[src/rtl/instr_encoder_loader.sv]
// Encodes R/addi/sw/lw field bundles into 32-bit words and writes them sequentially to imem.
// Latency: accept -> imem write one cycle later, one word per cycle; in_ready drops after the stopping accept.
module instr_encoder_loader #(
    parameter int ADDR_W    = 12,
    parameter int DEPTH     = 4096,
    parameter int BASE_ADDR = 0
) (
    input  logic              clock,
    input  logic              reset_n,
    input  logic              start,
    input  logic              in_valid,
    output logic              in_ready,
    input  logic [1:0]        in_kind,
    input  logic [4:0]        in_rd,
    input  logic [4:0]        in_rs,
    input  logic [4:0]        in_rt,
    input  logic [4:0]        in_shamt,
    input  logic [4:0]        in_aluop,
    input  logic [16:0]       in_imm,
    input  logic              in_last,
    output logic              imem_we,
    output logic [ADDR_W-1:0] imem_addr,
    output logic [31:0]       imem_data,
    output logic              done,
    output logic              err,
    output logic [ADDR_W:0]   word_count
);

    typedef enum logic [1:0] {IDLE, RUN, DONE} state_t;

    localparam logic [ADDR_W:0]   DEPTH_C  = DEPTH[ADDR_W:0];
    localparam logic [ADDR_W-1:0] BASE_C   = BASE_ADDR[ADDR_W-1:0];
    localparam logic [ADDR_W:0]   CNT_ONE  = {{ADDR_W{1'b0}}, 1'b1};
    localparam logic [ADDR_W-1:0] ADDR_ONE = {{(ADDR_W-1){1'b0}}, 1'b1};

    state_t          state;
    logic            stop_pending;
    logic [ADDR_W:0] acc_cnt;   // legal bundles accepted this session (written + pending)
    logic            accept;
    logic            legal;
    logic            stop_now;
    logic [31:0]     enc;

    assign accept   = in_valid & in_ready;
    assign legal    = (in_kind != 2'd0) || (in_aluop <= 5'd5);
    assign stop_now = in_last || (legal && ((acc_cnt + CNT_ONE) == DEPTH_C));

    always_comb begin
        enc = 32'd0;
        case (in_kind)
            2'd0:    enc = {5'b00000, in_rd, in_rs, in_rt, in_shamt, in_aluop, 2'b00};
            2'd1:    enc = {5'b00101, in_rd, in_rs, in_imm};
            2'd2:    enc = {5'b00111, in_rd, in_rs, in_imm};
            default: enc = {5'b01000, in_rd, in_rs, in_imm};
        endcase
    end

    always_ff @(posedge clock or negedge reset_n) begin
        if (!reset_n) begin
            state        <= IDLE;
            stop_pending <= 1'b0;
            acc_cnt      <= '0;
            in_ready     <= 1'b0;
            imem_we      <= 1'b0;
            imem_addr    <= BASE_C;
            imem_data    <= 32'd0;
            done         <= 1'b0;
            err          <= 1'b0;
            word_count   <= '0;
        end else begin
            imem_we <= 1'b0;
            // imem_addr doubles as the write pointer; it advances once the word is out
            if (imem_we) begin
                imem_addr  <= imem_addr + ADDR_ONE;
                word_count <= word_count + CNT_ONE;
            end
            case (state)
                IDLE, DONE: begin
                    if (start) begin
                        state        <= RUN;
                        stop_pending <= 1'b0;
                        acc_cnt      <= '0;
                        in_ready     <= 1'b1;
                        imem_addr    <= BASE_C;
                        done         <= 1'b0;
                        err          <= 1'b0;
                        word_count   <= '0;
                    end
                end
                RUN: begin
                    if (stop_pending) begin
                        state    <= DONE;
                        done     <= 1'b1;
                        in_ready <= 1'b0;
                    end else if (accept) begin
                        if (legal) begin
                            imem_we   <= 1'b1;
                            imem_data <= enc;
                            acc_cnt   <= acc_cnt + CNT_ONE;
                        end else begin
                            err <= 1'b1;
                        end
                        if (stop_now) begin
                            stop_pending <= 1'b1;
                            in_ready     <= 1'b0;
                        end
                    end
                end
                default: state <= IDLE;
            endcase
        end
    end

endmodule

[config.mk]
export PLATFORM = ihp-sg13g2
export DESIGN_NAME = instr_encoder_loader
export DESIGN_NICKNAME = d
export VERILOG_FILES = /design/src/rtl/instr_encoder_loader.sv
export SDC_FILE = /design/constraint.sdc
export NUM_CORES = 1
export LEC_CHECK = 0
export ABC_CLOCK_PERIOD_IN_PS = 1700
export BUFFER_PORTS_ARGS = -buffer_cell sg13g2_buf_2
export CORE_MARGIN = 22
export CORE_UTILIZATION = 31
export DETAILED_ROUTE_END_ITERATION = 8
export SKIP_CTS_REPAIR_TIMING = 1
export SLEW_MARGIN = 30
export SYNTH_ARGS = -nofsm -noshare
export SYNTH_HDL_FRONTEND = slang
export SYNTH_SLANG_ARGS = --single-unit
[constraint.sdc]
create_clock -name clock -period 1.7 [get_ports clock]
set_input_delay 0.255 -clock clock [delete_from_list [all_inputs] [get_ports clock]]
set_output_delay 0.255 -clock clock [all_outputs]
set_load 0.05 [all_outputs]
## Word level (Yosys, flattened, before mapping)

Index checks and enable logic that the tools add are counted.

- Flip-flop bits (word level): 77
- Input bits: 49
- Output and inout bits: 61
- Word-level logic and storage cells: 79

- $add $sub $neg: 3
- Order comparisons: 1
- Eq/ne operators: 13
- Mux-type cells: 35
- Bitwise gates (word level): 2
- Reduce and logical (&&, ||, !) cells: 15

Operators by type and width:

| kind | count |
|---|---|
| $pmux W31 S3 | 1 |
| $mux W13 | 7 |
| $mux W12 | 3 |
| $add A13 B1 Y13 const B | 2 |
| $pmux W13 S2 | 1 |
| $mux W1 | 16 |
| $eq A13 B13 Y1 const B | 1 |
| $add A12 B1 Y12 const B | 1 |
| $ne A2 B2 Y1 const B | 6 |
| $reduce_and A5 Y1 | 2 |
| $pmux W1 S2 | 4 |
| $reduce_and A4 Y1 | 2 |
| $ne A3 B3 Y1 const B | 2 |
| $le A5 B3 Y1 const B | 1 |
| $eq A2 B1 Y1 const B | 2 |
| $eq A2 B2 Y1 const B | 2 |
| $logic_not A2 Y1 | 2 |
| $mux W2 | 2 |
| $pmux W2 S2 | 1 |
| $reduce_and A2 Y1 | 2 |
| $reduce_bool A2 Y1 | 2 |
| $reduce_and A3 Y1 | 1 |
| $logic_or A1 B1 Y1 | 2 |
| $reduce_or A2 Y1 | 1 |
| other kinds (3) | 3 |

## Logic depth before layout (Yosys ltp)

Gate-level depths: netlist of the first run.

- Word-level depth: 8
- Mapped depth: 8
- Mapped depth without buffers: 6

## Worst setup path after synthesis of the first run

Ideal clock, no wire load.

- Path type: reg2reg
- Start point: register imem_we
- End point: register imem_addr[10]
- Library setup time: 0.122 ns
- Data arrival time: 1.109 ns
- Data required time: 1.578 ns
- Slack: 0.469 ns
- Cell stages (with the launch flop): 7
- Buffers on the path: 1
- Period minus slack after synthesis: 1.231 ns
- Cell sequence: dfrbpq_1 -> buf_2 -> nand4_1 -> nor2_1 -> nand4_1 -> xor2_1 -> nor2_1

- Cells in the longest elaborated chain, start to end: 3

Ends and longest elaborated chain:

| item | RTL line | RTL |
|---|---|---|
| start: declaration | 21 | `output logic imem_we,` |
| start signal: assignment | 64 | `imem_we <= 1'b0;` |
| start signal: assignment | 71 | `imem_we <= 1'b0;` |
| start signal: assignment | 97 | `imem_we <= 1'b1;` |
| $mux W12 * | 73 | `if (imem_we) begin` |
| $mux W12 | 79 | `if (start) begin` |
| $mux W12 * | 77 | `case (state)` |
| end signal: assignment | 74 | `imem_addr <= imem_addr + ADDR_ONE;` |
| end: declaration | 22 | `output logic [ADDR_W-1:0] imem_addr,` |

Mark *: on every way between the ends. The rest lies on a longest branch, timed or not.
A chain may end at the register's enable or synchronous reset.

## Final worst setup path of the first run

- Start point: register state[0]
- End point: register acc_cnt[12]

- Cells in the longest elaborated chain, start to end: 4
- Elaborated cells between the ends (all ways): 11
- Those cells by class: eq/ne: 6; mux: 1; reduce/logical: 4

Ends and longest elaborated chain:

| item | RTL line | RTL |
|---|---|---|
| start: declaration | 36 | `state_t state;` |
| start signal: assignment | 60 | `state <= IDLE;` |
| start signal: assignment | 80 | `state <= RUN;` |
| start signal: assignment | 92 | `state <= DONE;` |
| $eq A2 B2 Y1 or $logic_not A2 Y1 (tied branches) | 77 |  |
| $reduce_or A2 Y1 | 77 |  |
| $ne A2 B2 Y1 (no line) or $reduce_bool A2 Y1 (tied branches) | -- |  |
| $reduce_and A5 Y1 (no line) | -- |  |
| end signal: assignment | 99 | `acc_cnt <= acc_cnt + CNT_ONE;` |
| end: declaration | 38 | `logic [ADDR_W:0] acc_cnt;` |

Parallel ways exist; a longest one is shown, timed or not.

==> flow_summary.yaml, run 1 <==
cts:
  clock_path_buffers: 2
  clk_pin_slew_ns: 0.03
  clock_latency_ns: 0.29
  cts_made_buffers: 17
  cts-root-buf: "buf_8"
  cts_tree: "done"
  cts.sinks: 75
  cts.htree.levels: 4
outcome:
  status: "complete, but fails checks"
  violations: "fanout limit"
route:
  postRouteWirelength_um: 12700
  drt_iter0_drc: 117
  vias_per_cell: 5.63
  drtAntennaViolNets: 0
  dr.pass1.iters: 4
  wl_per_cell_um: 27.4
  route.detailed.drc: 0
  dr_total_vias: 2620
logic_synthesis:
  seq_area_frac_synth_pct: 56.8
  ys_ff_latch: 75
  yosysWarnings: 1
  syn_inst: 318
  syn_nets: 367
  netlist_area_sq_um: 6470
  synth.distinct_cells: 32
  syn_area_per_cell_sq_um: 20.3
timing:
  fin_skew_ns: 0.00404
  hold_viol: 0
  max_slew_margin_pct: 84.3
  tightest_slew_ns: 0.393
  fin_crit_sh_pct: 78.0
  drv_slew: 0
  hold_ws_ns: 0.148
  finalSetupViolCount: 0
  fmax_mhz: 755
  setup_tns_ns: 0
  rsz0062_at_grt: "no"
  period_needed_ns: 1.33
  drv_fanout: 1
place:
  dp_hpwl_um: 10300
  placed_area_sq_um: 7450
  dp.cells: 443
  gp_congestion: 0.573
  portBuffers: 108
worst_hold_path:
  min_delay_worst_endpoint: "imem_data[28]"
  min_delay_path_depth: 2
  hp-class: "in -> reg"
  holdCritStartpoint: "in_kind[0]"
die:
  rows: 38
  num_tap_cells: 0
  design.portCount: 110
  coreArea_sq_um: 20700
  start_util_pct: 31.3
  die_x_um: 188
  dieArea_sq_um: 35500
  die_height_um: 188
layout:
  area_growth_pct: 27.2
  fin_cells: 465
  final_util_pct: 39.8
  final_cell_area_sq_um: 8230
  drive_gt1_share_pct: 29.7
  fin_nets: 511
  num_antenna_cells: 0
worst_setup_path:
  path_max_fanout: 8
  r2r_end: "acc_cnt[12]"
  r2r_slack_ns: 0.37
  endpoint_kind: "flop"
  r2r-start: "state[0]"
  path_class: "reg -> reg"
  startpoint_type: "flop"
  crit_arrival_ns: 1.49
  crit_required_ns: 1.86
  reg2reg_depth: 7
global_route:
  grt_max_degree: 17
  grt_pass1_wl_um: 19300
  grt_use_total_pct: 4.87
  gr-total-overflow: 0
  antenna_found_initial: 0
  grt_pass1_vias: 2819
flow_run:
  drv_cap: 0
pwr:
  p_per_area_nw_per_um2: 844
  peakVddDrop_v: 0.00812
  leakage_nw: 829
## power by group
part	internal [mW]	switching [mW]	total, mW
clock	1.41	0.583	2.00
combinational	0.599	1.14	1.74
sequential	3.02	0.185	3.20
total	5.03	1.91	6.94
## metal layers
layer / vias up / wire length, um / share of wire, % / track usage [%]
Metal5: - / 0 / 0 / 0
Metal4: 0 / 64 / 0.50 / 0
Metal3: 16 / 5920 / 46 / 8.14
Metal2: 1159 / 6760 / 53 / 11.7
Metal1: 1445 / - / - / -
## cell type report
type,instances,area [sq um]
Clock buffer,17,749
Clock inverter,5,27.2
Fill cell,1294,12500
Inverter,9,61.7
Multi-Input combinational cell,219,2500
Sequential cell,75,3670
Tie cell,1,7.26
Timing Repair Buffer,139,1210
## cells in the mapped netlist (all sizes together)
library cell | number | area share, %
xor2 | 20 | 4.5
or2 | 2 | 0.28
nor2b | 2 | 0.28
inv | 9 | 0.95
a21oi | 7 | 1.1
nand2b | 5 | 0.70
nand4 | 10 | 1.7
o21ai | 29 | 4.1
nor2 | 39 | 4.5
nand3 | 12 | 1.7
and4 | 5 | 1.1
xnor2 | 8 | 1.8
nand2 | 22 | 2.7
tielo | 1 | 0.11
nand3b | 1 | 0.20
and2 | 7 | 0.98
mux2 | 40 | 11
and3 | 3 | 0.59
a221oi | 1 | 0.22
a22oi | 3 | 0.50
dfrbpq | 75 | 57
buf | 14 | 3.5
nor3 | 3 | 0.53
## worst max path at each step
stage / startpoint / to / slack, ns / cells past startpoint
after global routing: state[0] / acc_cnt[12] / 0.24 / 7
final: state[0] / acc_cnt[12] / 0.37 / 7
after floorplan: imem_we / imem_addr[10] / 0.47 / 6
after global placement: in_aluop[4] / imem_data[8] / 0.25 / 7
after CTS: state[0] / acc_cnt[12] / 0.35 / 7
after detailed placement: in_aluop[4] / acc_cnt[12] / 0.19 / 8
## placed cells by master, fill, tap and decap left out, types with 12 or more instances in the layout
| cell type | n |
|---|---|
| mux2_1 | 40 |
| buf_1 | 28 |
| nand3_1 | 12 |
| nand2_1 | 18 |
| inv_1 | 13 |
| xor2_1 | 20 |
| nor2_1 | 37 |
| dfrbpq_1 | 75 |
| buf_2 | 111 |
| buf_16 | 16 |
| o21ai_1 | 29 |
## cells by family (layout without fill, tap and decap cells)
| kind of cell | Yosys count | count (layout) | synth area share, % |
|---|---|---|---|
| buf+inv | 23 | 170 | 4.49 |
| compound gates | 40 | 40 | 5.86 |
| xor+xnor | 28 | 28 | 6.28 |
| simple gates | 111 | 111 | 15.2 |
| flops | 75 | 75 | 56.8 |
| other cells | 1 | 1 | 0.112 |
| mux | 40 | 40 | 11.2 |
## registers in the layout, indices dropped and copies added, names as in the netlist
name	cells
imem_we	1
word_count	13
imem_addr	12
done	1
err	1
in_ready	1
imem_data	30
acc_cnt	13
state	2
stop_pending	1
## critical path: stages, from the launching register on
cell      delay, ns
dfrbpq_1       0.22
nand3b_1       0.20
nor2_2         0.12
nand2_2        0.17
inv_8          0.06
buf_1          0.20
nand3_1        0.11
o21ai_1        0.11
## per-stage QoR
| stage | worst slack [ns] | power, mW |
|---|---|---|
| detailed placement | 0.189 | 5.00 |
| floorplan | 0.469 | 4.48 |
| finish | 0.375 | 6.94 |
| global route | 0.240 | 7.21 |
| CTS | 0.347 | 7.02 |
| global placement | 0.251 | 4.98 |
No activity file was read; power rests on OpenSTA's default activity.
==> inputs of run 2 (changes only) <==
- ABC_CLOCK_PERIOD_IN_PS: 1700 -> 1300
- clock period: 1.7 -> 1.3 ns (I/O delays scaled with it)
==> run 2 against run 1 <==
  * The flow still finishes with violations (fanout limit)
  * Design area grew 1.3%
  * Combinational power grew 34%
  * Via count grew 2.3%
  * Global-route usage grew 0.16 points
  * Sequential share of layout area shrank 0.55 points
  * Setup slack lost 0.23 ns
  * Maximum frequency grew 14%
  * Die area is the same
  * Critical path depth shrank 1
  * Core utilization grew 0.50 points
  * Hold slack lost 0.065 ns
  * Sequential power grew 31%
==> flow_summary.yaml, run 2 (synthesis gave the netlist of run 1 again) <==
global_route:
  grt_use_total_pct: 5.04
  grt_pass1_wl_um: 19900
  grt_pass1_vias: 2972
  antenna_found_initial: 0
  gr-total-overflow: 0
  grt_max_degree: 17
layout:
  final_common_cell: "buf_2"
  area_growth_pct: 28.8
  fillers: 1252
  fin_nets: 517
  final_util_pct: 40.3
  final_cell_area_sq_um: 8330
  layout_common_cells: "115 x buf_2, 75 x dfrbpq_1, 40 x mux2_1"
  largestRegisters: "imem_data (30), acc_cnt (13), word_count (13)"
  largest_reg_flops: 30
  drive_gt1_share_pct: 31.4
  regMostFlops: "imem_data"
  num_antenna_cells: 0
die:
  num_tap_cells: 0
  die_height_um: 188
  rows: 38
  design.portCount: 110
  die_x_um: 188
  dieArea_sq_um: 35500
  coreArea_sq_um: 20700
  start_util_pct: 31.3
worst_setup_path:
  setup.worst_path.end: "acc_cnt[10]"
  crit_path_start: "state[0]"
  crit_required_ns: 1.47
  endpoint_kind: "flop"
  path_class: "reg -> reg"
  r2r_slack_ns: 0.14
  reg2reg_depth: 6
  path_max_fanout: 6
  r2r-start: "state[0]"
  r2r_end: "acc_cnt[10]"
  crit_arrival_ns: 1.33
  startpoint_type: "flop"
place:
  gp_congestion: 0.577
  dp_hpwl_um: 10200
  placed_area_sq_um: 7550
  portBuffers: 108
  preCtsSetupSlack_ns: -0.0263
worst_hold_path:
  hp-class: "in -> reg"
cts:
  cts.sinks: 75
  clock_latency_ns: 0.30
  cts_tree: "done"
  cts-root-buf: "buf_8"
  clock_path_buffers: 2
  cts_made_buffers: 17
  clk_pin_slew_ns: 0.03
  cts.htree.levels: 4
timing:
  hold_viol: 0
  tightest_slew_ns: 0.388
  drv_slew: 0
  fin_skew_ns: 0.00784
  drv_fanout: 1
  period_needed_ns: 1.16
  fmax_mhz: 862
  fin_crit_sh_pct: 89.2
  finalSetupViolCount: 0
  setup_tns_ns: 0
  max_slew_margin_pct: 84.5
  fin_ws_ns: 0.140
  hold_ws_ns: 0.0824
  rsz0062_at_grt: "no"
route:
  drt_iter0_drc: 97
  metal3WireLength_um: 6110
  dr_total_vias: 2681
  postRouteWirelength_um: 12900
  route.detailed.drc: 0
  wl_per_cell_um: 27.4
  wl_metal2_um: 6790
  dr.pass1.iters: 4
  drtAntennaViolNets: 0
  dr_wl_metal4_um: 24
  vias_per_cell: 5.69
outcome:
  status: "complete, but fails checks"
  violations: "fanout limit"
pwr:
  peakVddDrop_v: 0.00977
  p_per_area_nw_per_um2: 1100
  leakage_nw: 831
flow_run:
  drv_cap: 0
[run 2: report_power, final]
part	switching, mW	internal (mW)
logic	1.51	0.818
registers	0.242	3.94
clock network	0.772	1.85
total	2.52	6.61
[run 2: area by class of cell]
class                   count  area [sq um]  share of cell area, %
clock buffers              17           749                   9.00
clock inverters             5          27.2                  0.327
inverters                   9          61.7                  0.741
multi-input cells         219          2500                   30.0
flip-flops and latches     75          3670                   44.1
tie cells                   1          7.26                 0.0871
repair buffers            145          1310                   15.8
[run 2: per-stage QoR]
stage	power, mW	cells
global route	9.50	471
floorplan	5.86	318
detailed placement	6.57	448
finish	9.14	471
CTS	9.23	470
global placement	6.55	448
[run 2: layer usage]
metal	GRT usage [%]	share of wire (%)	vias up
Metal2	11.8	53	1214
Metal3	8.70	47	12
Metal5	0	0	-
Metal1	-	-	1455
Metal4	0	0.19	0
[run 2: worst max-delay path, cell delays in order, from the launching register on]
cell and delay (ns):
dfrbpq_1 0.24, nand3b_1 0.17, nor2_2 0.12, buf_1 0.15, nand4_1 0.15, xor2_1 0.14
nor2_1 0.06
[run 2: worst min path at each step]
stage	to	slack [ns]	depth (start not counted)	startpoint
after floorplan	acc_cnt[11]	0.27	1	acc_cnt[11]
after global placement	imem_data[30]	0.28	2	imem_data[30]
after detailed placement	acc_cnt[12]	0.29	1	acc_cnt[12]
after CTS	imem_data[28]	0.07	2	in_kind[0]
after global routing	imem_data[19]	0.05	2	in_rs[2]
final	imem_data[28]	0.08	2	in_kind[0]
==> inputs of run 3 (changes only) <==
- CORE_MARGIN: 22 -> 24
==> run 3 against run 2 <==
  * The run still ends with fanout limit unresolved
  * Critical path depth decreased by 1
  * Hold slack got worse by 0.0050 ns
  * First-iteration DRC count increased by 16%
  * Clock skew decreased by 0.0043 ns
  * Final cell count decreased by 0.21%
  * Die area increased by 4.3%
  * Sequential share of layout area increased by 0.058 points
  * Via count increased by 1.6%
  * Largest power group unchanged
  * Highest routed layer unchanged
==> flow_summary.yaml, run 3 (synthesis gave the netlist of run 1 again) <==
layout:
  num_antenna_cells: 0
  regMostFlops: "imem_data"
  final_util_pct: 41.3
  largestRegisters: "imem_data (30), acc_cnt (13), word_count (13)"
  layout_common_cells: "117 x buf_2, 75 x dfrbpq_1, 40 x mux2_1"
  fillers: 1224
  multiInputGateArea_sq_um: 2500
  largest_reg_flops: 30
  seqCellArea_sq_um: 3670
  fin_nets: 516
  final_common_cell: "buf_2"
  fin_cells: 470
  drive_gt1_share_pct: 31.7
  area_growth_pct: 28.6
cts:
  cts.sinks: 75
  cts_tree: "done"
  cts-root-buf: "buf_8"
  clock_path_buffers: 2
  cts_made_buffers: 17
  cts.htree.levels: 4
  clk_pin_slew_ns: 0.03
  clock_latency_ns: 0.29
timing:
  rsz0062_at_grt: "no"
  fin_skew_ns: 0.00352
  max_slew_margin_pct: 90.3
  setup_tns_ns: 0
  hold_ws_ns: 0.0774
  drv_fanout: 1
  tightest_slew_ns: 0.244
  drv_slew: 0
  fin_crit_sh_pct: 91.5
  finalSetupViolCount: 0
  fmax_mhz: 841
  hold_viol: 0
  period_needed_ns: 1.19
die:
  die_height_um: 192
  coreArea_sq_um: 20100
  die_x_um: 192
  dieArea_sq_um: 37000
  start_util_pct: 32.1
  rows: 37
  num_tap_cells: 0
  design.portCount: 110
route:
  dr.pass1.iters: 4
  vias_per_cell: 5.79
  wl_per_cell_um: 27.7
  dr_total_vias: 2723
  postRouteWirelength_um: 13000
  drt_iter0_drc: 113
  drtAntennaViolNets: 0
  route.detailed.drc: 0
global_route:
  gr-total-overflow: 0
  grt_pass1_wl_um: 20000
  grt_pass1_vias: 3038
  grt_max_degree: 17
  antenna_found_initial: 0
  grt_use_total_pct: 4.93
pwr:
  leakage_nw: 796
  peakVddDrop_v: 0.0101
  power_mw: 9.15
  p_per_area_nw_per_um2: 1100
place:
  dp.cells: 446
  portBuffers: 108
  dp_hpwl_um: 10400
  gp_congestion: 0.564
outcome:
  violations: "fanout limit"
  status: "complete, but fails checks"
worst_setup_path:
  path_class: "reg -> reg"
  endpoint_kind: "flop"
  reg2reg_depth: 5
  path_max_fanout: 8
  crit_arrival_ns: 1.36
  startpoint_type: "flop"
  crit_required_ns: 1.47
flow_run:
  drv_cap: 0
worst_hold_path:
  min_delay_path_depth: 2
  hp-class: "in -> reg"
-- run 3: cell types whose count changed in the layout (fill, tap and decap cells not counted) --
cell | before | now
buf_2 | 115 | 117
buf_4 | 5 | 4
buf_1 | 24 | 22
-- run 3: power by group --
group,internal [mW],switching (mW)
registers,3.94,0.230
clock network,1.85,0.769
logic,0.834,1.52
total,6.63,2.52
-- run 3: cell type report --
type / instances / area share, %
Sequential cell: 75 / 44.2
Multi-Input combinational cell: 219 / 30.0
Timing Repair Buffer: 144 / 15.7
Clock buffer: 17 / 9.01
Inverter: 9 / 0.742
Clock inverter: 5 / 0.327
Tie cell: 1 / 0.0872
-- run 3: worst max-delay path: stages, from the launching register on --
cell and delay [ns]:
dfrbpq_1 0.24, and3_1 0.23, and2_1 0.22, nand4_1 0.19, xor2_1 0.13, nor2_1 0.06
-- run 3: per-layer routing --
metal   up-vias  wire length (um)  global-route usage, %
Metal1     1448                 -                      -
Metal3       30              6680                   8.94
Metal4        0               142                      0
Metal2     1245              6190                   10.9
Metal5        -                 0                      0
-- run 3: worst paths after layout --
| check | start | slack, ns | endpoint |
|---|---|---|---|
| min in group asynchronous | reset_n | 0.13 | imem_data[5] |
| hold reg to reg | imem_data[28] | 0.28 | imem_data[28] |
| setup / recovery | acc_cnt[0] | 0.11 | acc_cnt[10] |
| max in group asynchronous | reset_n | 0.74 | acc_cnt[10] |
| hold / removal | in_kind[0] | 0.08 | imem_data[28] |
| setup reg to reg | acc_cnt[0] | 0.11 | acc_cnt[10] |
-- run 3: metrics by stage --
stage	cell area, sq um	worst slack, ns
2_1_floorplan	6470	0.0686
3_3_place_gp	7520	0.0742
3_5_place_dp	7520	0.00165
4_1_cts	8300	0.105
5_1_grt	8320	0.0198
6_report	8320	0.110
